This run uses the ASAP7 PDK with modified .lib files. The gates' delay, capacitance and power values were changed, so the results differ from those of the original ASAP7. The other PDK files (.lef, .gds, wire RC) are unchanged.

### config.mk
export PLATFORM = asap7
export DESIGN_NAME = move_sequencer
export DESIGN_NICKNAME = d
export VERILOG_FILES = /design/src/rtl/move_sequencer_pkg.sv /design/src/rtl/move_sequencer_fifo.sv /design/src/rtl/move_sequencer.sv
export SDC_FILE = /design/constraint.sdc
export NUM_CORES = 1
export LEC_CHECK = 0
export BUFFER_PORTS_ARGS = -buffer_cell BUFx4_ASAP7_75t_R
export CORE_MARGIN = 1
export CORE_UTILIZATION = 63
export CORNER = WC
export DETAILED_ROUTE_END_ITERATION = 8
export GPL_ROUTABILITY_DRIVEN = 0
export HOLD_SLACK_MARGIN = 12.0
export PLACE_DENSITY = 0.85
export SLEW_MARGIN = 0
export SYNTH_ARGS = -nofsm -noshare
export SYNTH_HDL_FRONTEND = slang
export SYNTH_SLANG_ARGS = --single-unit
export WC_NLDM_LIB_FILES = /design/modified/asap7sc7p5t_AO_RVT_SS_nldm_211120.lib /design/modified/asap7sc7p5t_INVBUF_RVT_SS_nldm_220122.lib /design/modified/asap7sc7p5t_OA_RVT_SS_nldm_211120.lib /design/modified/asap7sc7p5t_SIMPLE_RVT_SS_nldm_211120.lib /design/modified/asap7sc7p5t_SEQ_RVT_SS_nldm_220123.lib
### constraint.sdc
# times in ps, capacitances in fF
create_clock -name clock -period 1055 [get_ports clock]
set_input_delay 52.75 -clock clock [delete_from_list [all_inputs] [get_ports clock]]
set_output_delay 52.75 -clock clock [all_outputs]
set_load 5 [all_outputs]
### src/rtl/move_sequencer_pkg.sv
// Shared move-code definitions for the sequencer, solver and executor.
// Codes: R=2 .. Di=13 face turns, NULL=15 no-op; 0, 1 and 14 are illegal.
package move_sequencer_pkg;

  localparam logic [3:0] MV_R    = 4'd2;
  localparam logic [3:0] MV_RI   = 4'd3;
  localparam logic [3:0] MV_U    = 4'd4;
  localparam logic [3:0] MV_UI   = 4'd5;
  localparam logic [3:0] MV_F    = 4'd6;
  localparam logic [3:0] MV_FI   = 4'd7;
  localparam logic [3:0] MV_L    = 4'd8;
  localparam logic [3:0] MV_LI   = 4'd9;
  localparam logic [3:0] MV_B    = 4'd10;
  localparam logic [3:0] MV_BI   = 4'd11;
  localparam logic [3:0] MV_D    = 4'd12;
  localparam logic [3:0] MV_DI   = 4'd13;
  localparam logic [3:0] MV_NULL = 4'd15;

  localparam int unsigned FACE_R = 0;
  localparam int unsigned FACE_U = 1;
  localparam int unsigned FACE_F = 2;
  localparam int unsigned FACE_L = 3;
  localparam int unsigned FACE_B = 4;
  localparam int unsigned FACE_D = 5;

  typedef enum logic [2:0] {
    ST_IDLE      = 3'd0,
    ST_FETCH     = 3'd1,
    ST_ISSUE     = 3'd2,
    ST_WAIT_BUSY = 3'd3,
    ST_WAIT_DONE = 3'd4,
    ST_SETTLE    = 3'd5
  } seq_state_e;

  function automatic logic is_valid_move(input logic [3:0] m);
    return (m >= MV_R) && (m <= MV_DI);
  endfunction

endpackage

### src/rtl/move_sequencer_fifo.sv
// move_fifo: DEPTH x 4 move queue with occupancy count and synchronous flush.
// Ports: clock/reset_n; flush_i clears the queue and drops a same-cycle push;
//        push_i/din_i enqueue when not full; pop_i dequeues when not empty;
//        dout_o is the current head; count_o, full_o, empty_o report occupancy.
// The head is presented combinationally; the sequencer's move register is
// the registered read stage.
module move_fifo #(
  parameter int unsigned DEPTH = 64
) (
  input  logic                     clock,
  input  logic                     reset_n,
  input  logic                     flush_i,
  input  logic                     push_i,
  input  logic [3:0]               din_i,
  input  logic                     pop_i,
  output logic [3:0]               dout_o,
  output logic [$clog2(DEPTH):0]   count_o,
  output logic                     full_o,
  output logic                     empty_o
);
  localparam int unsigned AW = $clog2(DEPTH);
  localparam int unsigned CW = AW + 1;

  logic [3:0]    mem_q [DEPTH];
  logic [AW-1:0] wr_ptr_q, wr_ptr_d, rd_ptr_q, rd_ptr_d;
  logic [CW-1:0] count_q, count_d;
  logic          do_push, do_pop;

  assign full_o  = (count_q == CW'(DEPTH));
  assign empty_o = (count_q == '0);
  assign do_push = push_i && !full_o && !flush_i;
  assign do_pop  = pop_i && !empty_o && !flush_i;
  assign dout_o  = mem_q[rd_ptr_q];
  assign count_o = count_q;

  always_comb begin
    wr_ptr_d = wr_ptr_q;
    rd_ptr_d = rd_ptr_q;
    count_d  = count_q;
    if (flush_i) begin
      wr_ptr_d = '0;
      rd_ptr_d = '0;
      count_d  = '0;
    end else begin
      if (do_push) wr_ptr_d = wr_ptr_q + AW'(1);
      if (do_pop)  rd_ptr_d = rd_ptr_q + AW'(1);
      if (do_push && !do_pop)      count_d = count_q + CW'(1);
      else if (do_pop && !do_push) count_d = count_q - CW'(1);
    end
  end

  always_ff @(posedge clock or negedge reset_n) begin
    if (!reset_n) begin
      wr_ptr_q <= '0;
      rd_ptr_q <= '0;
      count_q  <= '0;
    end else begin
      wr_ptr_q <= wr_ptr_d;
      rd_ptr_q <= rd_ptr_d;
      count_q  <= count_d;
    end
  end

  always_ff @(posedge clock) begin
    if (do_push) mem_q[wr_ptr_q] <= din_i;
  end

endmodule

### src/rtl/move_sequencer.sv
// move_sequencer: buffers solver move codes and issues them one at a time to
// the stepper executor, waiting for completion plus a settle gap between moves.
// Ports: clock, reset_n (async active-low); in_move/in_valid/in_ready enqueue;
//        run enables issuing; abort flushes the queue and ends after the
//        in-flight move; next_move/move_start present a move; move_done is the
//        executor idle flag; busy, queue_count, moves_issued, bad_move status.
module move_sequencer
  import move_sequencer_pkg::*;
#(
  parameter int unsigned DEPTH         = 64,
  parameter int unsigned SETTLE_CYCLES = 5_000_000,
  parameter int unsigned BUSY_TIMEOUT  = 16
) (
  input  logic                   clock,
  input  logic                   reset_n,
  input  logic [3:0]             in_move,
  input  logic                   in_valid,
  output logic                   in_ready,
  input  logic                   run,
  input  logic                   abort,
  output logic [3:0]             next_move,
  output logic                   move_start,
  input  logic                   move_done,
  output logic                   busy,
  output logic [$clog2(DEPTH):0] queue_count,
  output logic [15:0]            moves_issued,
  output logic                   bad_move
);
  localparam int unsigned SW          = (SETTLE_CYCLES > 1) ? $clog2(SETTLE_CYCLES) : 1;
  localparam int unsigned SETTLE_LOAD = (SETTLE_CYCLES > 0) ? SETTLE_CYCLES - 1 : 0;
  localparam int unsigned TW          = (BUSY_TIMEOUT > 1) ? $clog2(BUSY_TIMEOUT) : 1;
  localparam int unsigned TMAX        = (BUSY_TIMEOUT > 0) ? BUSY_TIMEOUT - 1 : 0;

  seq_state_e  state_q, state_d;
  logic [3:0]  move_q, move_d;
  logic [3:0]  next_move_q, next_move_d;
  logic [15:0] issued_q, issued_d;
  logic        bad_q, bad_d;
  logic        aborted_q, aborted_d;
  logic [TW-1:0] tmr_q, tmr_d;
  logic [SW-1:0] settle_q, settle_d;

  logic        pop;
  logic [3:0]  fifo_head;
  logic        fifo_full, fifo_empty;

  move_fifo #(.DEPTH(DEPTH)) u_fifo (
    .clock   (clock),
    .reset_n (reset_n),
    .flush_i (abort),
    .push_i  (in_valid),
    .din_i   (in_move),
    .pop_i   (pop),
    .dout_o  (fifo_head),
    .count_o (queue_count),
    .full_o  (fifo_full),
    .empty_o (fifo_empty)
  );

  assign in_ready     = !fifo_full;
  assign move_start   = (state_q == ST_ISSUE);
  assign busy         = (state_q != ST_IDLE);
  assign next_move    = next_move_q;
  assign moves_issued = issued_q;
  assign bad_move     = bad_q;

  always_comb begin
    state_d     = state_q;
    move_d      = move_q;
    next_move_d = next_move_q;
    issued_d    = issued_q;
    bad_d       = bad_q;
    aborted_d   = aborted_q | abort;
    tmr_d       = tmr_q;
    settle_d    = settle_q;
    pop         = 1'b0;
    unique case (state_q)
      ST_IDLE: begin
        aborted_d = 1'b0;
        // abort flushes the FIFO this cycle, so the head is not a real entry.
        if (run && !fifo_empty && move_done && !abort) begin
          pop     = 1'b1;
          move_d  = fifo_head;
          state_d = ST_FETCH;
        end
      end
      ST_FETCH: begin
        if (move_q == MV_NULL) begin
          state_d   = ST_IDLE;
          aborted_d = 1'b0;
        end else if (!is_valid_move(move_q)) begin
          bad_d     = 1'b1;
          state_d   = ST_IDLE;
          aborted_d = 1'b0;
        end else begin
          next_move_d = move_q;
          state_d     = ST_ISSUE;
        end
      end
      ST_ISSUE: begin
        issued_d = issued_q + 16'd1;
        tmr_d    = '0;
        state_d  = ST_WAIT_BUSY;
      end
      ST_WAIT_BUSY: begin
        if (!move_done || tmr_q == TW'(TMAX)) state_d = ST_WAIT_DONE;
        else                                  tmr_d   = tmr_q + TW'(1);
      end
      ST_WAIT_DONE: begin
        if (move_done) begin
          if (abort || aborted_q || SETTLE_CYCLES == 0) begin
            state_d   = ST_IDLE;
            aborted_d = 1'b0;
          end else begin
            settle_d = SW'(SETTLE_LOAD);
            state_d  = ST_SETTLE;
          end
        end
      end
      ST_SETTLE: begin
        if (abort || settle_q == '0) begin
          state_d   = ST_IDLE;
          aborted_d = 1'b0;
        end else begin
          settle_d = settle_q - SW'(1);
        end
      end
      default: begin
        state_d   = ST_IDLE;
        aborted_d = 1'b0;
      end
    endcase
  end

  always_ff @(posedge clock or negedge reset_n) begin
    if (!reset_n) begin
      state_q     <= ST_IDLE;
      move_q      <= MV_NULL;
      next_move_q <= MV_NULL;
      issued_q    <= '0;
      bad_q       <= 1'b0;
      aborted_q   <= 1'b0;
      tmr_q       <= '0;
      settle_q    <= '0;
    end else begin
      state_q     <= state_d;
      move_q      <= move_d;
      next_move_q <= next_move_d;
      issued_q    <= issued_d;
      bad_q       <= bad_d;
      aborted_q   <= aborted_d;
      tmr_q       <= tmr_d;
      settle_q    <= settle_d;
    end
  end

endmodule

### asap7_excerpts/config.mk
# Excerpt of asap7/config.mk
# The design's config.mk overrides what is set with ?=.
export DONT_USE_CELLS          = *x1p*_ASAP7* *xp*_ASAP7*
export DONT_USE_CELLS          += SDF* ICG*
export IO_PLACER_H             ?= M4
export IO_PLACER_V             ?= M5
export PLACE_DENSITY ?= 0.60
export MIN_ROUTING_LAYER       ?= M2
export MIN_CLK_ROUTING_LAYER   ?= M4
export MAX_ROUTING_LAYER       ?= M7
### asap7_excerpts/tech.lef
# Excerpt of asap7/lef/asap7_tech_1x_201209.lef
LAYER M2
  TYPE ROUTING ;
  DIRECTION HORIZONTAL ;
  WIDTH 0.018 ;
  PITCH 0.045 0.036 ;
END M2
LAYER M3
  TYPE ROUTING ;
  DIRECTION VERTICAL ;
  PITCH 0.036 ;
  WIDTH 0.018 ;
END M3
LAYER M4
  TYPE ROUTING ;
  DIRECTION HORIZONTAL ;
  PITCH 0.048 ;
  WIDTH 0.024 ;
END M4
LAYER M5
  TYPE ROUTING ;
  DIRECTION VERTICAL ;
  PITCH 0.048 ;
  WIDTH 0.024 ;
END M5
LAYER M6
  TYPE ROUTING ;
  DIRECTION HORIZONTAL ;
  PITCH 0.064 ;
  WIDTH 0.032 ;
END M6
LAYER M7
  TYPE ROUTING ;
  DIRECTION VERTICAL ;
  PITCH 0.064 ;
  WIDTH 0.032 ;
  TYPE ROUTING ;
  DIRECTION VERTICAL ;
END M7
# Excerpt of asap7/lef/asap7sc7p5t_28_R_1x_220121a.lef
SITE asap7sc7p5t
  CLASS CORE ;
  SIZE 0.054 BY 0.270 ;
END asap7sc7p5t
### asap7_excerpts/setRC.tcl
# Excerpt of asap7/setRC.tcl
# kohm/um and fF/um, for estimates until the routed wires are extracted.
set_layer_rc -layer M2 -resistance 4.62311E-02 -capacitance 1.84542E-01
set_layer_rc -layer M3 -resistance 3.63251E-02 -capacitance 1.53955E-01
set_layer_rc -layer M4 -resistance 2.03083E-02 -capacitance 1.89434E-01
set_layer_rc -layer M5 -resistance 1.93005E-02 -capacitance 1.71593E-01
set_layer_rc -layer M6 -resistance 1.18619E-02 -capacitance 1.76146E-01
set_layer_rc -layer M7 -resistance 1.25311E-02 -capacitance 1.47030E-01
set_wire_rc -signal -resistance 3.23151E-02 -capacitance 1.73323E-01
set_wire_rc -clock -resistance 5.13971E-02 -capacitance 1.44549E-01
### asap7_excerpts/modified/cells.lib
/* modified .lib (not the original values) */
/* An excerpt, not the whole library; the values are the modified ones that the flow read. Cells:
   for some kinds of gate, the type with the most instances after synthesis of the first run. Some
   cells of the worst setup path after layout of the first run are included. Some of that path's
   arcs have their delay table, with only the index points near the path's slews and loads. Where
   several tables fit an arc's edges, the slowest sets its delay; tables that set no delay on this
   path are left out. Further tables are examples, with their first few index points only. Units and
   nominal conditions, the same in each file, are given once. Other cells, attributes and tables are
   omitted. */
/* /design/modified/asap7sc7p5t_AO_RVT_SS_nldm_211120.lib (modified) */
library (asap7sc7p5t_AO_RVT_SS_nldm_211120) {
  delay_model : table_lookup;
  capacitive_load_unit (1,ff);
  leakage_power_unit : "1pW";
  time_unit : "1ps";
  voltage_unit : "1V";
  nom_voltage : 0.63;
  lu_table_template (delay_template_7x7_x1) {
    variable_1 : input_net_transition;
    variable_2 : total_output_net_capacitance;
  }
  cell (AO21x1_ASAP7_75t_R) {
    area : 0.08748;
    leakage_power () {
      value : 1579.61;
    }
    pin (Y) {
      direction : output;
      function : "(A1 * A2) + (B)";
      max_capacitance : 46.08;
      timing () {
        related_pin : "A1";
        timing_sense : positive_unate;
        timing_type : combinational;
        cell_rise (delay_template_7x7_x1) {
          index_1 ("5, 10, 20");
          index_2 ("0.72, 1.44");
          values ( \
            "30.663, 37.1879", \
            "32.2321, 38.7609", \
            "35.267, 41.7531" \
          );
        }
      }
    }
    pin (A1) {
      direction : input;
      capacitance : 0.596827;
    }
    pin (A2) {
      direction : input;
      capacitance : 0.612772;
    }
    pin (B) {
      direction : input;
      capacitance : 0.613804;
    }
  }
}
/* /design/modified/asap7sc7p5t_INVBUF_RVT_SS_nldm_220122.lib (modified) */
library (asap7sc7p5t_INVBUF_RVT_SS_nldm_211120) {
  lu_table_template (delay_template_7x7_x1) {
    variable_1 : input_net_transition;
    variable_2 : total_output_net_capacitance;
  }
  cell (BUFx2_ASAP7_75t_R) {
    area : 0.0729;
    leakage_power () {
      value : 2017.91;
    }
    pin (Y) {
      direction : output;
      function : "A";
      max_capacitance : 92.16;
      timing () {
        related_pin : "A";
        timing_sense : positive_unate;
        timing_type : combinational;
        cell_rise (delay_template_7x7_x1) {
          index_1 ("20, 40, 80");
          index_2 ("11.52, 23.04");
          values ( \
            "90.2126, 142.754", \
            "99.7985, 152.353", \
            "114.848, 167.231" \
          );
        }
      }
    }
    pin (A) {
      direction : input;
      capacitance : 0.622995;
    }
  }
  cell (INVx1_ASAP7_75t_R) {
    area : 0.04374;
    leakage_power () {
      value : 381.865;
    }
    pin (Y) {
      direction : output;
      function : "!A";
      max_capacitance : 46.08;
      timing () {
        related_pin : "A";
        timing_sense : negative_unate;
        timing_type : combinational;
        cell_rise (delay_template_7x7_x1) {
          index_1 ("5, 10");
          index_2 ("0.72, 1.44, 2.88");
          values ( \
            "12.2213, 17.9867, 29.3708", \
            "14.3978, 20.2029, 31.6001" \
          );
        }
      }
    }
    pin (A) {
      direction : input;
      capacitance : 0.648218;
    }
  }
}
/* /design/modified/asap7sc7p5t_OA_RVT_SS_nldm_211120.lib (modified) */
library (asap7sc7p5t_OA_RVT_SS_nldm_211120) {
  lu_table_template (delay_template_7x7_x1) {
    variable_1 : input_net_transition;
    variable_2 : total_output_net_capacitance;
  }
  power_lut_template (power_template_7x7_x1) {
    variable_1 : input_transition_time;
    variable_2 : total_output_net_capacitance;
  }
  cell (OA21x2_ASAP7_75t_R) {
    area : 0.10206;
    leakage_power () {
      value : 1347.67;
    }
    pin (Y) {
      direction : output;
      function : "(A1 * B) + (A2 * B)";
      max_capacitance : 92.16;
      timing () {
        related_pin : "B";
        timing_sense : positive_unate;
        timing_type : combinational;
        when : "(A1 * !A2)";
        cell_rise (delay_template_7x7_x1) {
          index_1 ("40, 80");
          index_2 ("1.44, 2.88");
          values ( \
            "40.5894, 46.4377", \
            "48.926, 54.9448" \
          );
        }
      }
      internal_power () {
        related_pin : "B";
        when : "(!A1 * A2)";
        rise_power (power_template_7x7_x1) {
          index_1 ("5, 10, 20");
          index_2 ("1.44, 2.88, 5.76");
          values ( \
            "0.162432, 0.169567, 0.176215", \
            "0.160159, 0.167043, 0.173806", \
            "0.156321, 0.162554, 0.169308" \
          );
        }
      }
    }
    pin (A1) {
      direction : input;
      capacitance : 0.600216;
    }
    pin (A2) {
      direction : input;
      capacitance : 0.635221;
    }
    pin (B) {
      direction : input;
      capacitance : 0.621981;
    }
  }
}
/* /design/modified/asap7sc7p5t_SIMPLE_RVT_SS_nldm_211120.lib (modified) */
library (asap7sc7p5t_SIMPLE_RVT_SS_nldm_211120) {
  lu_table_template (delay_template_7x7_x1) {
    variable_1 : input_net_transition;
    variable_2 : total_output_net_capacitance;
  }
  power_lut_template (power_template_7x7_x1) {
    variable_1 : input_transition_time;
    variable_2 : total_output_net_capacitance;
  }
  cell (AND3x1_ASAP7_75t_R) {
    area : 0.08748;
    leakage_power () {
      value : 1281.63;
    }
    pin (Y) {
      direction : output;
      function : "(A * B * C)";
      max_capacitance : 46.08;
    }
    pin (A) {
      direction : input;
      capacitance : 0.515748;
    }
    pin (B) {
      direction : input;
      capacitance : 0.480465;
    }
    pin (C) {
      direction : input;
      capacitance : 0.479722;
    }
  }
  cell (AND3x4_ASAP7_75t_R) {
    area : 0.20412;
    pin (Y) {
      direction : output;
      function : "(A * B * C)";
      max_capacitance : 184.32;
      timing () {
        related_pin : "C";
        timing_sense : positive_unate;
        timing_type : combinational;
        cell_fall (delay_template_7x7_x1) {
          index_1 ("20, 40, 80");
          index_2 ("2.88, 5.76");
          values ( \
            "50.0428, 55.8189", \
            "58.1283, 63.9325", \
            "73.3262, 79.1706" \
          );
        }
      }
    }
    pin (A) {
      direction : input;
      capacitance : 0.873872;
    }
    pin (B) {
      direction : input;
      capacitance : 0.834382;
    }
    pin (C) {
      direction : input;
      capacitance : 0.864331;
    }
  }
  cell (AND4x1_ASAP7_75t_R) {
    area : 0.10206;
    pin (Y) {
      direction : output;
      function : "(A * B * C * D)";
      max_capacitance : 46.08;
      timing () {
        related_pin : "D";
        timing_sense : positive_unate;
        timing_type : combinational;
        cell_rise (delay_template_7x7_x1) {
          index_1 ("40, 80, 160");
          index_2 ("0.72, 1.44, 2.88");
          values ( \
            "53.7742, 60.777, 72.6039", \
            "59.604, 66.8464, 78.8914", \
            "68.7274, 76.1138, 88.5568" \
          );
        }
      }
    }
    pin (A) {
      direction : input;
      capacitance : 0.519877;
    }
    pin (B) {
      direction : input;
      capacitance : 0.480285;
    }
    pin (C) {
      direction : input;
      capacitance : 0.47687;
    }
    pin (D) {
      direction : input;
      capacitance : 0.494892;
    }
  }
  cell (FAx1_ASAP7_75t_R) {
    area : 0.20412;
    leakage_power () {
      value : 2040.59;
    }
    pin (CON) {
      direction : output;
      function : "(!A * !B) + (!A * !CI) + (!B * !CI)";
      max_capacitance : 46.08;
      timing () {
        related_pin : "A";
        timing_sense : negative_unate;
        timing_type : combinational;
        cell_rise (delay_template_7x7_x1) {
          index_1 ("5, 10, 20");
          index_2 ("0.72, 1.44, 2.88");
          values ( \
            "36.8606, 48.6527, 72.0387", \
            "39.0138, 50.8419, 74.284", \
            "42.817, 54.6872, 78.1073" \
          );
        }
      }
    }
    pin (SN) {
      direction : output;
      function : "(A * B * !CI) + (A * !B * CI) + (!A * B * CI) + (!A * !B * !CI)";
      max_capacitance : 46.08;
    }
    pin (A) {
      direction : input;
      capacitance : 1.59735;
    }
    pin (B) {
      direction : input;
      capacitance : 1.74778;
    }
    pin (CI) {
      direction : input;
      capacitance : 1.32629;
    }
  }
  cell (NAND2x1_ASAP7_75t_R) {
    area : 0.08748;
    leakage_power () {
      value : 550.746;
    }
    pin (Y) {
      direction : output;
      function : "(!A) + (!B)";
      max_capacitance : 46.08;
      timing () {
        related_pin : "B";
        timing_sense : negative_unate;
        timing_type : combinational;
        cell_fall (delay_template_7x7_x1) {
          index_1 ("160, 320");
          index_2 ("5.76, 11.52");
          values ( \
            "90.0109, 129.564", \
            "118.865, 172.399" \
          );
        }
      }
      internal_power () {
        related_pin : "B";
        rise_power (power_template_7x7_x1) {
          index_1 ("5, 10, 20");
          index_2 ("0.72, 1.44");
          values ( \
            "0.148641, 0.15329", \
            "0.142536, 0.148357", \
            "0.137796, 0.140936" \
          );
        }
      }
    }
    pin (A) {
      direction : input;
      capacitance : 0.906401;
    }
    pin (B) {
      direction : input;
      capacitance : 0.905955;
    }
  }
  cell (NOR2x1_ASAP7_75t_R) {
    area : 0.08748;
    leakage_power () {
      value : 1311.95;
    }
    pin (Y) {
      direction : output;
      function : "(!A * !B)";
      max_capacitance : 46.08;
    }
    pin (A) {
      direction : input;
      capacitance : 1.14705;
    }
    pin (B) {
      direction : input;
      capacitance : 1.1659;
    }
  }
  cell (NOR3x1_ASAP7_75t_R) {
    area : 0.16038;
    pin (Y) {
      direction : output;
      function : "(!A * !B * !C)";
      max_capacitance : 46.08;
      timing () {
        related_pin : "C";
        timing_sense : negative_unate;
        timing_type : combinational;
        cell_rise (delay_template_7x7_x1) {
          index_1 ("20, 40, 80");
          index_2 ("2.88, 5.76, 11.52");
          values ( \
            "43.0442, 65.228, 109.412", \
            "48.1703, 70.386, 114.621", \
            "55.6406, 79.3511, 123.674" \
          );
        }
      }
    }
    pin (A) {
      direction : input;
      capacitance : 1.50871;
    }
    pin (B) {
      direction : input;
      capacitance : 1.46247;
    }
    pin (C) {
      direction : input;
      capacitance : 1.40743;
    }
  }
  cell (OR4x1_ASAP7_75t_R) {
    area : 0.10206;
    leakage_power () {
      value : 1146.57;
    }
    pin (Y) {
      direction : output;
      function : "(A) + (B) + (C) + (D)";
      max_capacitance : 46.08;
      timing () {
        related_pin : "A";
        timing_sense : positive_unate;
        timing_type : combinational;
        cell_rise (delay_template_7x7_x1) {
          index_1 ("5, 10");
          index_2 ("0.72, 1.44, 2.88");
          values ( \
            "19.3332, 24.2272, 33.603", \
            "21.2126, 26.1075, 35.5344" \
          );
        }
      }
    }
    pin (A) {
      direction : input;
      capacitance : 0.493049;
    }
    pin (B) {
      direction : input;
      capacitance : 0.453793;
    }
    pin (C) {
      direction : input;
      capacitance : 0.450209;
    }
    pin (D) {
      direction : input;
      capacitance : 0.467202;
    }
  }
  cell (TIEHIx1_ASAP7_75t_R) {
    area : 0.04374;
    leakage_power () {
      value : 0.891531;
    }
    pin (H) {
      direction : output;
      function : "1";
    }
  }
  cell (XNOR2x2_ASAP7_75t_R) {
    area : 0.16038;
    leakage_power () {
      value : 3476.76;
    }
    pin (Y) {
      direction : output;
      function : "(A * B) + (!A * !B)";
      max_capacitance : 92.16;
      timing () {
        related_pin : "A";
        timing_sense : positive_unate;
        timing_type : combinational;
        when : "B";
        cell_rise (delay_template_7x7_x1) {
          index_1 ("5, 10");
          index_2 ("1.44, 2.88, 5.76");
          values ( \
            "26.4252, 31.302, 39.7283", \
            "27.5219, 32.4004, 40.8275" \
          );
        }
      }
    }
    pin (A) {
      direction : input;
      capacitance : 0.84806;
    }
    pin (B) {
      direction : input;
      capacitance : 0.807264;
    }
  }
}
/* /design/modified/asap7sc7p5t_SEQ_RVT_SS_nldm_220123.lib (modified) */
library (asap7sc7p5t_SEQ_RVT_SS_nldm_220123) {
  lu_table_template (delay_template_7x7) {
    variable_1 : input_net_transition;
    variable_2 : total_output_net_capacitance;
  }
  power_lut_template (passive_power_template_7x1) {
    variable_1 : input_transition_time;
  }
  cell (DFFASRHQNx1_ASAP7_75t_R) {
    area : 0.37908;
    pin (QN) {
      direction : output;
      function : "IQN";
      max_capacitance : 46.08;
      timing () {
        related_pin : "CLK";
        timing_sense : non_unate;
        timing_type : rising_edge;
        cell_fall (delay_template_7x7) {
          index_1 ("10, 20, 40, 80");
          index_2 ("1.44, 2.88, 5.76");
          values ( \
            "113.524, 131.13, 156.595", \
            "118.085, 135.697, 161.173", \
            "126.646, 144.27, 169.729", \
            "140.351, 157.976, 183.46" \
          );
        }
      }
    }
    pin (CLK) {
      direction : input;
      capacitance : 0.451341;
    }
    pin (D) {
      direction : input;
      capacitance : 0.548923;
    }
    pin (RESETN) {
      direction : input;
      capacitance : 0.732186;
    }
    pin (SETN) {
      direction : input;
      capacitance : 1.06747;
    }
    ff (IQN,IQNN) {
      clear : "!SETN";
      clocked_on : "CLK";
      next_state : "!D";
      preset : "!RESETN";
    }
  }
  cell (DFFHQNx1_ASAP7_75t_R) {
    area : 0.2916;
    leakage_power () {
      value : 2424.14;
    }
    pin (QN) {
      direction : output;
      function : "IQN";
      max_capacitance : 46.08;
    }
    pin (CLK) {
      direction : input;
      capacitance : 0.464504;
      internal_power () {
        when : "(!D * !QN)";
        fall_power (passive_power_template_7x1) {
          index_1 ("5, 10");
          values ( \
            "0.311398, 0.309947" \
          );
        }
      }
    }
    pin (D) {
      direction : input;
      capacitance : 0.545715;
    }
    ff (IQN,IQNN) {
      clocked_on : "CLK";
      next_state : "!D";
    }
  }
}
# results with the modified .lib
After elaboration in Yosys (flattened, before gate mapping)
Memories as Yosys holds them, arrays and structs flattened. A register that Yosys moved wholly into a read port is not among the register bits.
Cells that the tools add are included.
{ "totals": {"register_bits": 71, "ramBits": 256, "inputBits": 10, "output_inout_bits": 31, "elab_cells": 105, "memories": 1} }
{ "mem_list": {"columns": ["memory", "depth", "word_bits", "rd", "rd_clocked_by_memory_dff", "wr", "line", "source"], "rows": [
  ["u_fifo.mem_q", 64, 4, 1, 1, 1, "move_sequencer_fifo.sv:24", "logic [3:0] mem_q [DEPTH];"]
]} }
{ "op_classes": {"add_sub_neg": 7, "magnitude_cmp": 2, "n_eq_ne": 15, "muxes": 31, "bitwise": 3, "n_reduce_logical": 36} }
{ "ops": {"columns": ["cell", "n"], "rows": [
  ["23-bit two-way mux", 3],
  ["23-bit one-hot mux with 2 select lines", 1],
  ["6-bit two-way mux", 4],
  ["23-bit zero test", 1],
  ["23-bit by 1-bit subtractor with 23-bit output, second input constant", 1],
  ["7-bit two-way mux", 3],
  ["3-bit one-hot mux with 6 select lines", 1],
  ["16-bit by 1-bit adder with 16-bit output, second input constant", 1],
  ["3-bit two-way mux", 5],
  ["2-bit inequality test, second input constant", 7],
  ["6-bit by 1-bit adder with 6-bit output, second input constant", 2],
  ["1-bit logical AND", 10],
  ["1-bit two-way mux", 9],
  ["4-bit equality test, second input constant", 2],
  ["4-bit one-hot mux with 2 select lines", 1],
  ["4-bit AND reduction", 2],
  ["2-bit nonzero test", 4],
  ["7-bit by 1-bit adder with 7-bit output, second input constant", 1],
  ["7-bit equality test, second input constant", 1],
  ["1-bit zero test", 7],
  ["7-bit zero test", 1],
  ["7-bit by 1-bit subtractor with 7-bit output, second input constant", 1],
  ["3-bit by 2-bit equality test with 1-bit output, second input constant", 2],
  ["3-bit equality test, second input constant", 2],
  ["other kinds (15)", 22]
]} }

Depth between registers and ports, before layout
Gate-level depths: netlist of the first run.
{ "depth": {"depth_word": 13, "ltp_mapped": 12, "depth_no_buf": 10} }

Hierarchy
From an unflattened synthesis of the first run, not the netlist that was laid out.
{ "unflattened": {"cells_unflattened": 1766, "area_unflattened_um2": 240.410} }
{ "by_module_without_submodules": {"columns": ["mod", "instances", "cells_per_inst", "area_each_um2", "seq_area_each_um2"], "rows": [
  ["move_fifo", 1, 1453, 195.401, 81.852],
  ["move_sequencer", 1, 313, 45.008, 21.228]
]} }

Least setup slack after synthesis of the first run
OpenSTA, ideal clock, no wires.
{ "synth_timing": {"path_type": "register to register", "from": "reg u_fifo.count_q[4] (netlist: u_fifo.count_o[4])", "to": "reg u_fifo.count_q[6] (netlist: u_fifo.count_o[6])", "setup_ps": 42.7, "t_arrival_ps": 738.0, "required_time_ps": 1012.3, "setup_slack_ps": 274.3, "path_stages_with_launch": 13, "path_buffers": 2, "synth_period_minus_slack_ps": 780.7, "cell_sequence": "DFFASRHQNx1 AND4x1 BUFx3 AO31x2 AO21x1 OR2x2 BUFx2 FAx1 OR3x1 AOI22x1 AO21x1 XNOR2x2 AND2x2"} }
{ "synth_between": {"elab_chain_cells": 13, "elab_cells_between_ends": 23, "cone_classes": "add/sub: 2; eq/ne: 1; mux: 5; reduce/logical: 15"} }
{ "synth_lines": {"columns": ["element", "line", "source"], "rows": [
  ["start: declaration", "move_sequencer_fifo.sv:26", "logic [CW-1:0] count_q, count_d;"],
  ["start signal: assignment", "move_sequencer_fifo.sv:60", "count_q <= count_d;"],
  ["7-bit zero test", "move_sequencer_fifo.sv:30", "assign empty_o = (count_q == '0);"],
  ["1-bit zero test", "move_sequencer_fifo.sv:32, move_sequencer.sv:81", null],
  ["1-bit logical AND (3 in series)", "move_sequencer.sv:81", "if (run && !fifo_empty && move_done && !abort) begin"],
  ["1-bit two-way mux", "move_sequencer.sv:81", null],
  ["1-bit two-way mux", "move_sequencer.sv:77", "unique case (state_q)"],
  ["1-bit logical AND (2 in series)", "move_sequencer_fifo.sv:32", "assign do_pop = pop_i && !empty_o && !flush_i;"],
  ["1-bit zero test", "move_sequencer_fifo.sv:47", "if (do_push && !do_pop) count_d = count_q + CW'(1);"],
  ["1-bit logical AND", "move_sequencer_fifo.sv:47", null],
  ["7-bit two-way mux", "move_sequencer_fifo.sv:47", null],
  ["7-bit two-way mux", "move_sequencer_fifo.sv:40", "if (flush_i) begin"]
]} }
Parallel ways exist; a longest one is shown, timed or not. The select of a mux whose other input is x is not followed.
A chain may end at the register's enable or synchronous reset.

Worst setup path in the final report of the first run
{ "layout_timing": {"from": "reg u_fifo.count_q[4] (netlist: u_fifo.count_o[4])", "to": "mem u_fifo.mem_q[40][1]"} }
{ "layout_between": {"elab_chain_cells": 6} }
{ "layout_lines": {"columns": ["element", "line", "source"], "rows": [
  ["7-bit equality test", "move_sequencer_fifo.sv:29", "assign full_o = (count_q == CW'(DEPTH));"],
  ["1-bit zero test", "move_sequencer_fifo.sv:31", "assign do_push = push_i && !full_o && !flush_i;"],
  ["1-bit logical AND (2 in series)", "move_sequencer_fifo.sv:31", null],
  ["1-bit two-way mux", "move_sequencer_fifo.sv:65", "if (do_push) mem_q[wr_ptr_q] <= din_i;"],
  ["1-bit two-way mux (implied by the code)", "move_sequencer_fifo.sv:65", null],
  ["end: declaration", "move_sequencer_fifo.sv:24", null]
]} }
No other way between the ends.

Use of the excerpt's cells after synthesis of the first run
{ "synth_cell_usage": {"columns": ["cell_type", "n", "area_um2"], "rows": [
  ["NAND2x1", 347, 30.356],
  ["OA21x2", 269, 27.454],
  ["DFFHQNx1", 256, 74.650],
  ["INVx1", 196, 8.573],
  ["AO21x1", 154, 13.472],
  ["BUFx2", 117, 8.529],
  ["AND3x1", 91, 7.961],
  ["DFFASRHQNx1", 75, 28.431],
  ["OR4x1", 38, 3.878],
  ["XNOR2x2", 19, 3.047],
  ["AND4x1", 14, 1.429],
  ["NOR2x1", 12, 1.050],
  ["AND3x4", 1, 0.204],
  ["FAx1", 1, 0.204],
  ["NOR3x1", 1, 0.160],
  ["TIEHIx1", 1, 0.044],
  ["other types (19)", 270, 29.991],
  ["all cells", 1862, 239.433]
]} }

Worst setup path after layout of the first run, arc by arc
With extracted wires. A load is pins plus wire; the timer also models wire resistance, so a delay can differ from the table's value at that load.
{ "layout_path_start": {"path_type": "register to register", "launch_clock_arrival_ps": 226.0} }
{ "layout_path_arcs": {"columns": ["cell_type", "pins", "edge_in_out", "input_wire_delay_ps", "input_transition_ps", "output_load_fF", "cell_delay_ps"], "rows": [
  ["DFFASRHQNx1", "CLK->QN", "rise->fall", 0.0, 35.8, 4.58, 157.3],
  ["AND4x1", "D->Y", "fall->fall", 0.4, 98.7, 5.28, 77.8],
  ["AND3x4", "C->Y", "fall->fall", 0.5, 66.2, 3.40, 69.1],
  ["NOR3x1", "C->Y", "fall->rise", 0.2, 22.3, 5.32, 61.8],
  ["AND4x1", "D->Y", "rise->rise", 1.5, 111.6, 0.71, 63.1],
  ["BUFx2", "A->Y", "rise->rise", 0.1, 26.8, 20.43, 127.8],
  ["NAND2x1", "B->Y", "rise->fall", 11.1, 231.9, 7.15, 113.8],
  ["NAND2x1", "B->Y", "fall->rise", 0.4, 144.2, 0.84, 48.8],
  ["OA21x2", "B->Y", "rise->rise", 0.1, 56.0, 0.76, 41.1]
]} }
{ "layout_path_end": {"t_arrival_ps": 1000.8, "required_time_ps": 1245.7, "setup_slack_ps": 245.0} }

# results with the modified .lib
==> impl_summary.md, run 1 <==
Die
The horizontal die dimension is 21.5 um. The die is 21.5 um tall. The die covers 462 um2.

After floorplanning, the core was sized to cover 373 um2. The I/O pin total is 41. For this configuration, the core starts out at a cell density of 0.642. In this run the core area contains 71 standard-cell rows.

Synthesis
Synthesis instantiated 35 different standard cells from the library. Synthesis produced a netlist whose cell count is 1,862. For this run, the leading register cell type out of synthesis is DFFHQNx1_ASAP7_75t_R. After synthesis the netlist holds a flip-flop and latch count of 331.

After synthesis the cells add up to 239 um2. The sequential cell area fraction in the yosys report is 0.431. The average size of a mapped cell is 0.129 um2. The share of flip-flops with an asynchronous set or reset is 0.227. For this run, the number of Yosys warnings is 1.

Pwr
The switching power is 0.208 mW. The share of total power dissipated in the clock network is 0.379. Of the total power, combinational logic draws 0.239. Of the total power, the share spent switching nets is 0.335. The largest vdd supply drop is 1070 uV. Of the total power, registers draw 0.383.

The analysis attributes to cell leakage a power of 2500 nW. Internal power comes to 0.410 mW. Dividing total power by cell area gives a power density of 2430 nW/um2.

The overall power is 0.621 mW.

Routing
After detailed routing, the wire length on M2 is 1720 um. The remaining routing DRC violations is 0. The via density per instance is 7.83. The detailed router placed 16.5k vias in this run.

After detailed routing, no signal wire sits above M5. The first-iteration detailed-routing DRC count is 408. The residual antenna-violating net count after detailed routing is 0. The final routed wire length divided by cell count is 2.24 um. The M3 wirelength from detailed routing is 2380 um.

For this block, the routed nets add up to 4720 um of wire. In the detailed route, the total length drawn on M4 is 511 um. The detailed-router iteration count before antenna repair is 4.

Final layout
The final-stage net count is 1,951. Of the cells placed in the final design, the portion with a size suffix greater than 1 is 0.325. The antenna diode count is 0. The number of non-filler instances in the completed layout is 2,110. Once layout is done, the placed cells without fillers occupy 256 um2.

The leading cell type in the layout, fill and taps excluded is NAND2x1_ASAP7_75t_R. The area added between synthesis and finish is 6.76%. The top cell types in the final layout, fill and taps aside, are 347 x NAND2x1_ASAP7_75t_R, 269 x OA21x2_ASAP7_75t_R, 256 x DFFHQNx1_ASAP7_75t_R, 192 x INVx1_ASAP7_75t_R, 154 x AO21x1_ASAP7_75t_R.

Timing
The final hold violation count is 0. Clock skew on the completed layout was measured at 21.4 ps. The max-slew violation total from the final report is 0. The setup TNS after final layout is 0 ps. The headroom to the max-slew limit is 0.0767. The final count of negative-setup-slack endpoints is 0.

The setup slack of the critical path after layout is 245 ps. The final clock period utilization by the worst path is 0.768. For the pin with the worst max-slew slack, the measured transition is 295 ps. For this run, the top clock speed supported by timing is 1.23 GHz. The routed design could run at a clock period as short as 810 ps. Setup repair after global routing left no endpoint under its margin.

Hold path
The worst hold-check path type is primary input to flip-flop. The endpoint with the worst hold slack is u_fifo.wr_ptr_q[2]. Along the worst hold path, the cell count comes to 6. The launch instance of the worst min-delay path is in_valid.

Setup path
The highest cell delay on the worst timing path is 157 ps. The sort of element at the start of the critical path is a flip-flop. The arrival time at the worst endpoint is 1001 ps.

The largest fanout of any net on the critical path is 24. The cell with the largest stage delay on the worst path is DFFASRHQNx1_ASAP7_75t_R. STA puts the critical path data required time at 1246 ps. The endpoint class of the critical path is a flip-flop. The setup check on the worst reg-to-reg path leaves a slack of 245 ps. The path type of the worst setup path is flip-flop to flip-flop. Traced cell by cell, the critical path runs through AND4x1, AND3x4, NOR3x1, AND4x1, BUFx2, NAND2x1, NAND2x1, OA21x2. The startpoint of the most critical register-to-register path is u_fifo.count_o[4]. The worst register-to-register path ends at u_fifo.mem_q[40][1]. The cell depth of the worst flop-to-flop path is 8.

Placement
Buffers placed on the I/O ports in this run total 40. The post-placement worst setup slack is 270 ps. The wire-length estimate of the detail-placed layout is 2940 um. The standard cell area after detailed placement is 243 um2. Once placement completed, the tool counted placed cells totaling 2,009.

Clock network
The number of clock sinks is 331. Counting the buffers created by CTS gives 36. TritonCTS built the clock tree. For the worst-skew pair, the clock arrives at the later sink with an insertion delay of 229 ps.

Clock-pin slew was measured on the worst setup and hold paths at 36 ps. The number of hold buffers added after CTS was 33. The H-tree was split into 2 levels. The total setup buffers inserted after CTS is 0. The number of buffers on the longest clock path is 3. The cell sitting at the root of the clock tree is a BUFx4_ASAP7_75t_R.

Global routing
The maximum number of pins on one net before global-route repair is 118. The total grt overflow is 0. The number of global-route vias before repair came to 14.6k. The overall routing resource usage is 0.122. The global-route wire length before repair is 7360 um.

Run status
The flow ran to the end, and the final reports show no timing, DRC or antenna violations.

Job
The number of maximum-capacitance violations is 0.
-- worst max-delay path: cells and delay by family (launching register included) --
family	cells	cell delay (ps)
and+or+nand+nor	6	434
DFF	1	157
buffers and inverters	1	128
AOI/OAI and AO/OA	1	41
-- kinds of logic after synthesis --
kind of cell / share of synthesized area
compound gates: 0.259
simple gates: 0.218
buf+inv: 0.0795
flops: 0.431
xor+xnor: 0.0127
fa+ha+maj: 0.000853
other cells: 0.000183
-- area by class of cell --
| class | count | area [um2] |
|---|---|---|
| clock buffers | 64 | 9.72 |
| clock inverters | 2 | 0.175 |
| fillers | 1779 | 117 |
| inverters | 196 | 8.63 |
| multi-input cells | 1197 | 117 |
| flip-flops and latches | 331 | 103 |
| well taps | 142 | 4.14 |
| tie cells | 75 | 3.28 |
| repair buffers | 103 | 9.30 |
-- how the worst max path moves through the flow --
stage | start | to | slack, ps | cells after the start
floorplan | u_fifo.count_o[4] | u_fifo.count_o[6] | 274 | 12
global placement | u_fifo.count_o[4] | u_fifo.mem_q[42][0] | 282 | 8
detailed placement | u_fifo.count_o[4] | u_fifo.mem_q[40][1] | 270 | 8
CTS | u_fifo.count_o[4] | u_fifo.mem_q[40][1] | 249 | 8
global route | u_fifo.count_o[4] | u_fifo.mem_q[40][3] | 215 | 8
finish | u_fifo.count_o[4] | u_fifo.mem_q[40][1] | 245 | 8
-- synthesized netlist by cell type, drive strengths merged, types with 24 or more instances --
library cell | count | area [um2]
NAND2 | 348 | 30.5
OA21 | 269 | 27.5
DFFHQN | 256 | 74.6
INV | 196 | 8.57
AO21 | 157 | 13.8
BUF | 137 | 10.5
OA211 | 129 | 15.0
AND3 | 92 | 8.16
DFFASRHQN | 75 | 28.4
OR4 | 38 | 3.88
OR3 | 28 | 2.45
AND2 | 24 | 2.10
-- per-stage QoR --
| step | util | hold WS (ps) |
|---|---|---|
| 2_1_floorplan | - | -0.375 |
| 4_1_cts | 0.686 | 14.7 |
| 3_5_place_dp | 0.652 | 106 |
| 3_3_place_gp | 0.652 | 106 |
| 6_report | 0.686 | 36.2 |
| 5_1_grt | 0.686 | 23.6 |
-- routing by layer --
metal  global-route usage  vias up
M1                      -     6359
M2                  0.298     9077
M3                  0.254      984
M4                 0.0197      101
M5                 0.0212        0
M6                      0        0
M7                      0        -
-- power by group through the flow --
stage               clock, mW  combinational [mW]  sequential (mW)
global route            0.246               0.154            0.239
detailed placement          0               0.144            0.245
global placement            0               0.143            0.244
CTS                     0.235               0.147            0.237
floorplan                   0               0.129            0.238
finish                  0.235               0.148            0.238
-- sequential cells by signal (all words and copies together), names as in the netlist, 6 cells and up --
| name | count |
|---|---|
| moves_issued | 16 |
| settle_q | 23 |
| u_fifo.count_o | 7 |
| u_fifo.mem_q | 256 |
| u_fifo.rd_ptr_q | 6 |
| u_fifo.wr_ptr_q | 6 |
Power figures use the tool's default switching activity.
==> inputs of run 2 (changes only) <==
==> constraint.sdc (replaced) <==
# times in ps, capacitances in fF
create_clock -name clock -period 820 [get_ports clock]
set_input_delay 41 -clock clock [delete_from_list [all_inputs] [get_ports clock]]
set_output_delay 41 -clock clock [all_outputs]
set_load 5 [all_outputs]
# results with the modified .lib
==> impl_summary.md, run 2 (synthesized netlist as in run 1, its figures left out) <==
Timing
The worst-margin pin slew is 265 ps (was 295 ps). The headroom to the max-slew limit is 0.172 (was 0.0767). The worst hold slack across all endpoints is 41.5 ps (was 36.2 ps). The final clock period utilization by the worst path was 0.951 (was 0.768). The max-slew violation total from the final report is 0 (unchanged). The minimum clock period after layout was 780 ps (was 810 ps).

The setup skew after layout is 22.4 ps (was 21.4 ps). The final count of negative-setup-slack endpoints was 0 (unchanged). The setup TNS after final layout is 0 ps (unchanged). The final hold violation count is 0 (unchanged). The maximum achievable frequency is 1.28 GHz (was 1.23 GHz). RSZ-0062 raised after global routing: false (unchanged).

Global routing
The M4 layer usage reported by global route was 0.0246 (was 0.0197). The global-route M3 utilization is 0.251 (was 0.254). The total grt overflow was 0 (unchanged). The number of global-route vias before repair is 14.9k (was 14.6k). The global-route wire length before repair is 7390 um (was 7360 um).

The overall routing resource usage is 0.122 (about the same). The layer with the highest usage after global routing is M2 (unchanged). The maximum number of pins on one net before global-route repair is 106 (was 118).

The global-route track usage on M2 came to 0.296 (was 0.298).

Job
The number of maximum-capacitance violations is 0 (unchanged).

Final layout
The count of filler cells inserted in the layout is 1,771 (was 1,779). The share of post-route cells with drive strength above 1 is 0.328 (was 0.325). The area added between synthesis and finish is 7.34% (was 6.76%). The final-stage net count is 1,965 (was 1,951). Most frequent cells in the layout: 347 x NAND2x1_ASAP7_75t_R, 269 x OA21x2_ASAP7_75t_R, 256 x DFFHQNx1_ASAP7_75t_R, 192 x INVx1_ASAP7_75t_R, 154 x AO21x1_ASAP7_75t_R (unchanged).

The antenna diode count is 0 (unchanged). The leading cell type in the layout, fill and taps excluded was NAND2x1_ASAP7_75t_R (unchanged). The combined area of the multi-input logic cells was 117 um2 (unchanged). The number of flip-flops in the largest register is 256 (unchanged). The register with the most flip-flops is u_fifo.mem_q (unchanged). The register cell area after layout was 103 um2 (unchanged).

Setup path
The arrival time at the worst endpoint was 972 ps (was 1001 ps). The largest fanout of any net on the critical path was 7 (was 24). The path type of the worst setup path is flip-flop to flip-flop (unchanged).

The required arrival time at the worst endpoint is 1012 ps (was 1246 ps). The endpoint class of the critical path is a flip-flop (unchanged). The sort of element at the start of the critical path is a flip-flop (unchanged).

Die
The die height is 21.5 um (unchanged). The I/O pin total came to 41 (unchanged). The starting utilization of the core area is 0.642 (unchanged). The die outline area is 462 um2 (unchanged). The core area is 373 um2 (unchanged). The number of rows in the core area is 71 (unchanged). The horizontal die dimension is 21.5 um (unchanged).

Clock network
The clock insertion delay at the later pin of the skew report came to 234 ps (was 229 ps). The number of buffers on the longest clock path is 3 (unchanged). The clock root buffer master was BUFx4_ASAP7_75t_R (unchanged).

The number of CTS-inserted buffers is 36 (unchanged). The number of H-tree levels is 2 (unchanged). The clock edge transition at the registers on the reported setup and hold paths came to 39 ps (was 36 ps). The clock tree from TritonCTS is built (unchanged). The number of clock sinks is 331 (unchanged).

Routing
The via density per instance is 7.84 (was 7.83). The remaining routing DRC violations came to 0 (unchanged). The routed via count is 16.6k (was 16.5k). The detailed-router iteration count before antenna repair is 4 (unchanged). The detailed-route wire length is 4660 um (was 4720 um). The first-iteration detailed-routing DRC count was 522 (was 408). The residual antenna-violating net count after detailed routing was 0 (unchanged). The final routed wire length divided by cell count was 2.20 um (was 2.24 um).

Hold path
The worst hold-check path type is primary input to flip-flop (unchanged).

Placement
The number of buffers added on ports came to 40 (unchanged). The total half-perimeter wirelength after legalization and detailed placement was 2960 um (was 2940 um).

Run status
Result of the run: complete, no violations (unchanged).

Pwr
The largest vdd supply drop is 1410 uV (was 1070 uV). The leakage power is 2540 nW (was 2500 nW). The ratio of total power to cell area is 3110 nW/um2 (was 2430 nW/um2).
## run 2: routing by layer
layer / routed length [um] / vias up
M7: 0 / -
M6: 0 / 0
M5: 109 / 0
M4: 537 / 109
M3: 2320 / 1075
M2: 1700 / 9054
M1: - / 6384
## run 2: metrics by stage
| stage | std cells | utilization | instance area (um2) | setup slack (ps) | total power, mW |
|---|---|---|---|---|---|
| after floorplan | 1936 | - | 243 | 39.3 | 0.472 |
| after global placement | 2017 | 0.654 | 244 | 92.5 | 0.499 |
| after detailed placement | 2017 | 0.654 | 244 | 83.9 | 0.502 |
| after CTS | 2121 | 0.690 | 257 | 53.3 | 0.797 |
| after global routing | 2121 | 0.690 | 257 | 16.3 | 0.821 |
| final | 2121 | 0.690 | 257 | 40.0 | 0.798 |
## run 2: layout make-up
| class | instances | area share |
|---|---|---|
| sequential | 331 | 0.401 |
| tie | 75 | 0.0128 |
| tap | 142 | 0.0161 |
| timing repair buffer | 117 | 0.0424 |
| clock buffer | 59 | 0.0366 |
| inverter | 196 | 0.0336 |
| multi-input combinational | 1197 | 0.456 |
| clock inverter | 4 | 0.00113 |
## run 2: repair_timing
item / in CTS / in global routing
hold endpoints to repair: 290 / 0
setup buffers: 0 / 0
hold buffers: 41 / 0
## run 2: critical path, stage by stage (launching register included)
cell                     delay (ps)
DFFASRHQNx1_ASAP7_75t_R         135
AND4x1_ASAP7_75t_R               99
NAND3x1_ASAP7_75t_R              45
AO21x1_ASAP7_75t_R               68
OR2x2_ASAP7_75t_R                48
FAx1_ASAP7_75t_R                177
OR3x1_ASAP7_75t_R                59
BUFx2_ASAP7_75t_R                49
OAI21x1_ASAP7_75t_R              14
BUFx2_ASAP7_75t_R                49
## run 2: final timing paths
check | startpoint | slack (ps) | end | cells past startpoint
worst min-delay path | in_move[0] | 41 | u_fifo.mem_q[25][0] | 6
worst min register to register | tmr_q[3] | 112 | tmr_q[3] | 1
min in group asynchronous | reset_n | 53 | moves_issued[2] | 7
max in group asynchronous | reset_n | 608 | u_fifo.wr_ptr_q[4] | 8
worst max register to register | u_fifo.count_o[5] | 40 | u_fifo.count_o[1] | 9
worst max-delay path | u_fifo.count_o[5] | 40 | u_fifo.count_o[1] | 9
## run 2: report_power, final
| part | leakage [nW] | internal [mW] | total, mW | switching, mW |
|---|---|---|---|---|
| Sequential | 708 | 0.275 | 0.301 | 0.0253 |
| Clock | 191 | 0.162 | 0.300 | 0.138 |
| Combinational | 1640 | 0.0913 | 0.198 | 0.105 |
==> inputs of run 3 (changes only) <==
--- a/config.mk
+++ b/config.mk
@@ -6,13 +6,15 @@
 export NUM_CORES = 1
 export LEC_CHECK = 0
 export BUFFER_PORTS_ARGS = -buffer_cell BUFx4_ASAP7_75t_R
+export CELL_PAD_IN_SITES_DETAIL_PLACEMENT = 1
+export CELL_PAD_IN_SITES_GLOBAL_PLACEMENT = 1
 export CORE_MARGIN = 1
-export CORE_UTILIZATION = 63
+export CORE_UTILIZATION = 51
 export CORNER = WC
 export DETAILED_ROUTE_END_ITERATION = 8
 export GPL_ROUTABILITY_DRIVEN = 0
 export HOLD_SLACK_MARGIN = 12.0
-export PLACE_DENSITY = 0.85
+export PLACE_DENSITY = 0.86
 export SLEW_MARGIN = 0
 export SYNTH_ARGS = -nofsm -noshare
 export SYNTH_HDL_FRONTEND = slang
# results with the modified .lib
==> impl_summary.md, run 3 (synthesized netlist as in run 1, its figures left out) <==
Placement
The total half-perimeter wirelength after legalization and detailed placement is 3350 um (was 2960 um). The number of cells in the design after placement was 2,039 (was 2,017). The number of buffers added on ports was 40 (unchanged).

Die
The core area is 461 um2 (was 373 um2). The I/O pin total came to 41 (unchanged). The number of rows in the core area is 79 (was 71). The die outline area came to 560 um2 (was 462 um2). The die height was 23.7 um (was 21.5 um).

The starting utilization of the core area was 0.520 (was 0.642). The horizontal die dimension came to 23.7 um (was 21.5 um).

Clock network
The number of CTS-inserted buffers is 18 (was 36). The clock insertion delay at the later pin of the skew report is 202 ps (was 234 ps). The number of clock sinks came to 331 (unchanged).

The clock tree from TritonCTS was built (unchanged). The clock root buffer master is BUFx8_ASAP7_75t_R (was BUFx4_ASAP7_75t_R). The clock edge transition at the registers on the reported setup and hold paths came to 40 ps (was 39 ps). The number of buffers on the longest clock path was 3 (unchanged). The number of H-tree levels was 1 (was 2).

Routing
The detailed-router iteration count before antenna repair is 4 (unchanged). The routed via count came to 16.6k (about the same). The detailed-route wire length is 5140 um (was 4660 um). The remaining routing DRC violations came to 0 (unchanged).

The residual antenna-violating net count after detailed routing came to 0 (unchanged). The final routed wire length divided by cell count is 2.45 um (was 2.20 um). The via density per instance is 7.94 (was 7.84). The first-iteration detailed-routing DRC count is 325 (was 522).

Setup path
The largest fanout of any net on the critical path was 15 (was 7). The worst path buffer plus inverter count is 0 (was 2). The arrival time at the worst endpoint is 941 ps (was 972 ps). The sort of element at the start of the critical path was a flip-flop (unchanged). CP Cell Sequence: AND4x1, AND3x4, NOR3x1, AND4x1, NAND2x1, NAND2x1, OA21x2 (was AND4x1, NAND3x1, AO21x1, OR2x2, FAx1, OR3x1, BUFx2, OAI21x1, BUFx2). The highest cell delay on the worst timing path is 171 ps (was 177 ps). The path type of the worst setup path is flip-flop to flip-flop (unchanged). The cell family contributing the most delay on the critical path is simple AND/OR/NAND/NOR gates (unchanged). The cell with the largest stage delay on the worst path is AND4x1_ASAP7_75t_R (was FAx1_ASAP7_75t_R).

The endpoint class of the critical path is a flip-flop (unchanged). The required arrival time at the worst endpoint is 981 ps (was 1012 ps).

Pwr
The portion of total power attributed to the clock network was 0.352 (was 0.376). The leakage power is 2500 nW (was 2540 nW). The combinational fraction of design power is 0.256 (was 0.248). The largest vdd supply drop is 3370 uV (was 1410 uV). The switching power is 0.267 mW (was 0.268 mW). The overall power is 0.769 mW (was 0.798 mW).

The internal power is 0.500 mW (was 0.528 mW). The sequential group share of total power is 0.392 (was 0.377). The switching share of power is 0.347 (was 0.336). The ratio of total power to cell area is 3030 nW/um2 (was 3110 nW/um2).

Global routing
The number of global-route vias before repair came to 15.4k (was 14.9k). The total grt overflow is 0 (unchanged). The overall routing resource usage is 0.108 (was 0.122). The global-route wire length before repair was 7980 um (was 7390 um). The maximum number of pins on one net before global-route repair came to 76 (was 106).

Timing
The setup TNS after final layout is 0 ps (unchanged). The max-slew violation total from the final report is 0 (unchanged). The maximum achievable frequency is 1.28 GHz (about the same). RSZ-0062 raised after global routing: false (unchanged). The final clock period utilization by the worst path is 0.951 (about the same). The setup skew after layout is 22.2 ps (was 22.4 ps). The final count of negative-setup-slack endpoints is 0 (unchanged). The minimum clock period after layout was 780 ps (about the same). The worst-margin pin slew is 297 ps (was 265 ps). The final hold violation count is 0 (unchanged). The worst hold slack across all endpoints is 17.5 ps (was 41.5 ps). The headroom to the max-slew limit is 0.0711 (was 0.172).

Final layout
The number of flip-flops in the largest register is 256 (unchanged). The register with the most flip-flops is u_fifo.mem_q (unchanged). The share of post-route cells with drive strength above 1 is 0.314 (was 0.328). Most frequent cells in the layout: 347 x NAND2x1_ASAP7_75t_R, 269 x OA21x2_ASAP7_75t_R, 256 x DFFHQNx1_ASAP7_75t_R, 192 x INVx1_ASAP7_75t_R, 154 x AO21x1_ASAP7_75t_R (unchanged). The final core utilization is 0.552 (was 0.690). The antenna diode count is 0 (unchanged).

The leading cell type in the layout, fill and taps excluded is NAND2x1_ASAP7_75t_R (unchanged). The area added between synthesis and finish is 6.13% (was 7.34%). The number of non-filler instances in the completed layout was 2,094 (was 2,121). The final-stage net count was 1,935 (was 1,965).

Hold path
The worst hold-check path type is primary input to flip-flop (unchanged).

Job
The number of maximum-capacitance violations is 0 (unchanged).

Run status
Result of the run: complete, no violations (unchanged).
[run 3: routing by layer]
metal / part of all wire / up-vias / wire length (um) / GRT usage
M1: - / 6311 / - / -
M2: 0.39 / 9445 / 2000 / 0.261
M3: 0.51 / 789 / 2640 / 0.233
M4: 0.077 / 86 / 396 / 0.0121
M5: 0.018 / 0 / 94 / 0.0169
M6: 0 / 0 / 0 / 0
M7: 0 / - / 0 / 0
[run 3: timing repair]
| item | CTS | global route |
|---|---|---|
| hold buffers | 23 | 0 |
| endpoints found under the hold margin | 218 | 0 |
| setup buffers | 0 | 0 |
[run 3: power by group through the flow]
| stage | clock [mW] | sequential [mW] | combinational, mW |
|---|---|---|---|
| floorplan | 0 | 0.307 | 0.166 |
| finish | 0.271 | 0.301 | 0.197 |
| global placement | 0 | 0.310 | 0.191 |
| global route | 0.283 | 0.303 | 0.206 |
| CTS | 0.273 | 0.301 | 0.197 |
| detailed placement | 0 | 0.311 | 0.194 |
[run 3: cell type report]
| cell class | count | area (um2) |
|---|---|---|
| Inverter | 196 | 8.63 |
| Clock inverter | 3 | 0.262 |
| Fill cell | 3115 | 207 |
| Tie cell | 75 | 3.28 |
| Sequential cell | 331 | 103 |
| Multi-Input combinational cell | 1197 | 117 |
| Clock buffer | 29 | 7.16 |
| Timing Repair Buffer | 105 | 9.81 |
| Tap cell | 158 | 4.61 |
[run 3: worst paths after layout]
check	from	end	slack (ps)	cells past startpoint
setup / recovery	u_fifo.count_o[5]	u_fifo.mem_q[52][2]	40	7
hold / removal	in_move[0]	u_fifo.mem_q[10][0]	18	3
setup reg to reg	u_fifo.count_o[5]	u_fifo.mem_q[52][2]	40	7
hold reg to reg	tmr_q[3]	tmr_q[3]	115	1
max in group asynchronous	reset_n	move_q[2]	621	6
min in group asynchronous	reset_n	moves_issued[3]	59	6
[run 3: tightest hold or removal path: stages]
cell                delay (ps)
BUFx2_ASAP7_75t_R           33
BUFx4_ASAP7_75t_R          115
OA21x2_ASAP7_75t_R          59
[run 3: stage by stage]
step                cell area (um2)  setup slack (ps)
floorplan                       243              39.3
global placement                245              88.0
detailed placement              245              70.2
CTS                             254              55.1
global route                    254              22.9
finish                          254              40.0
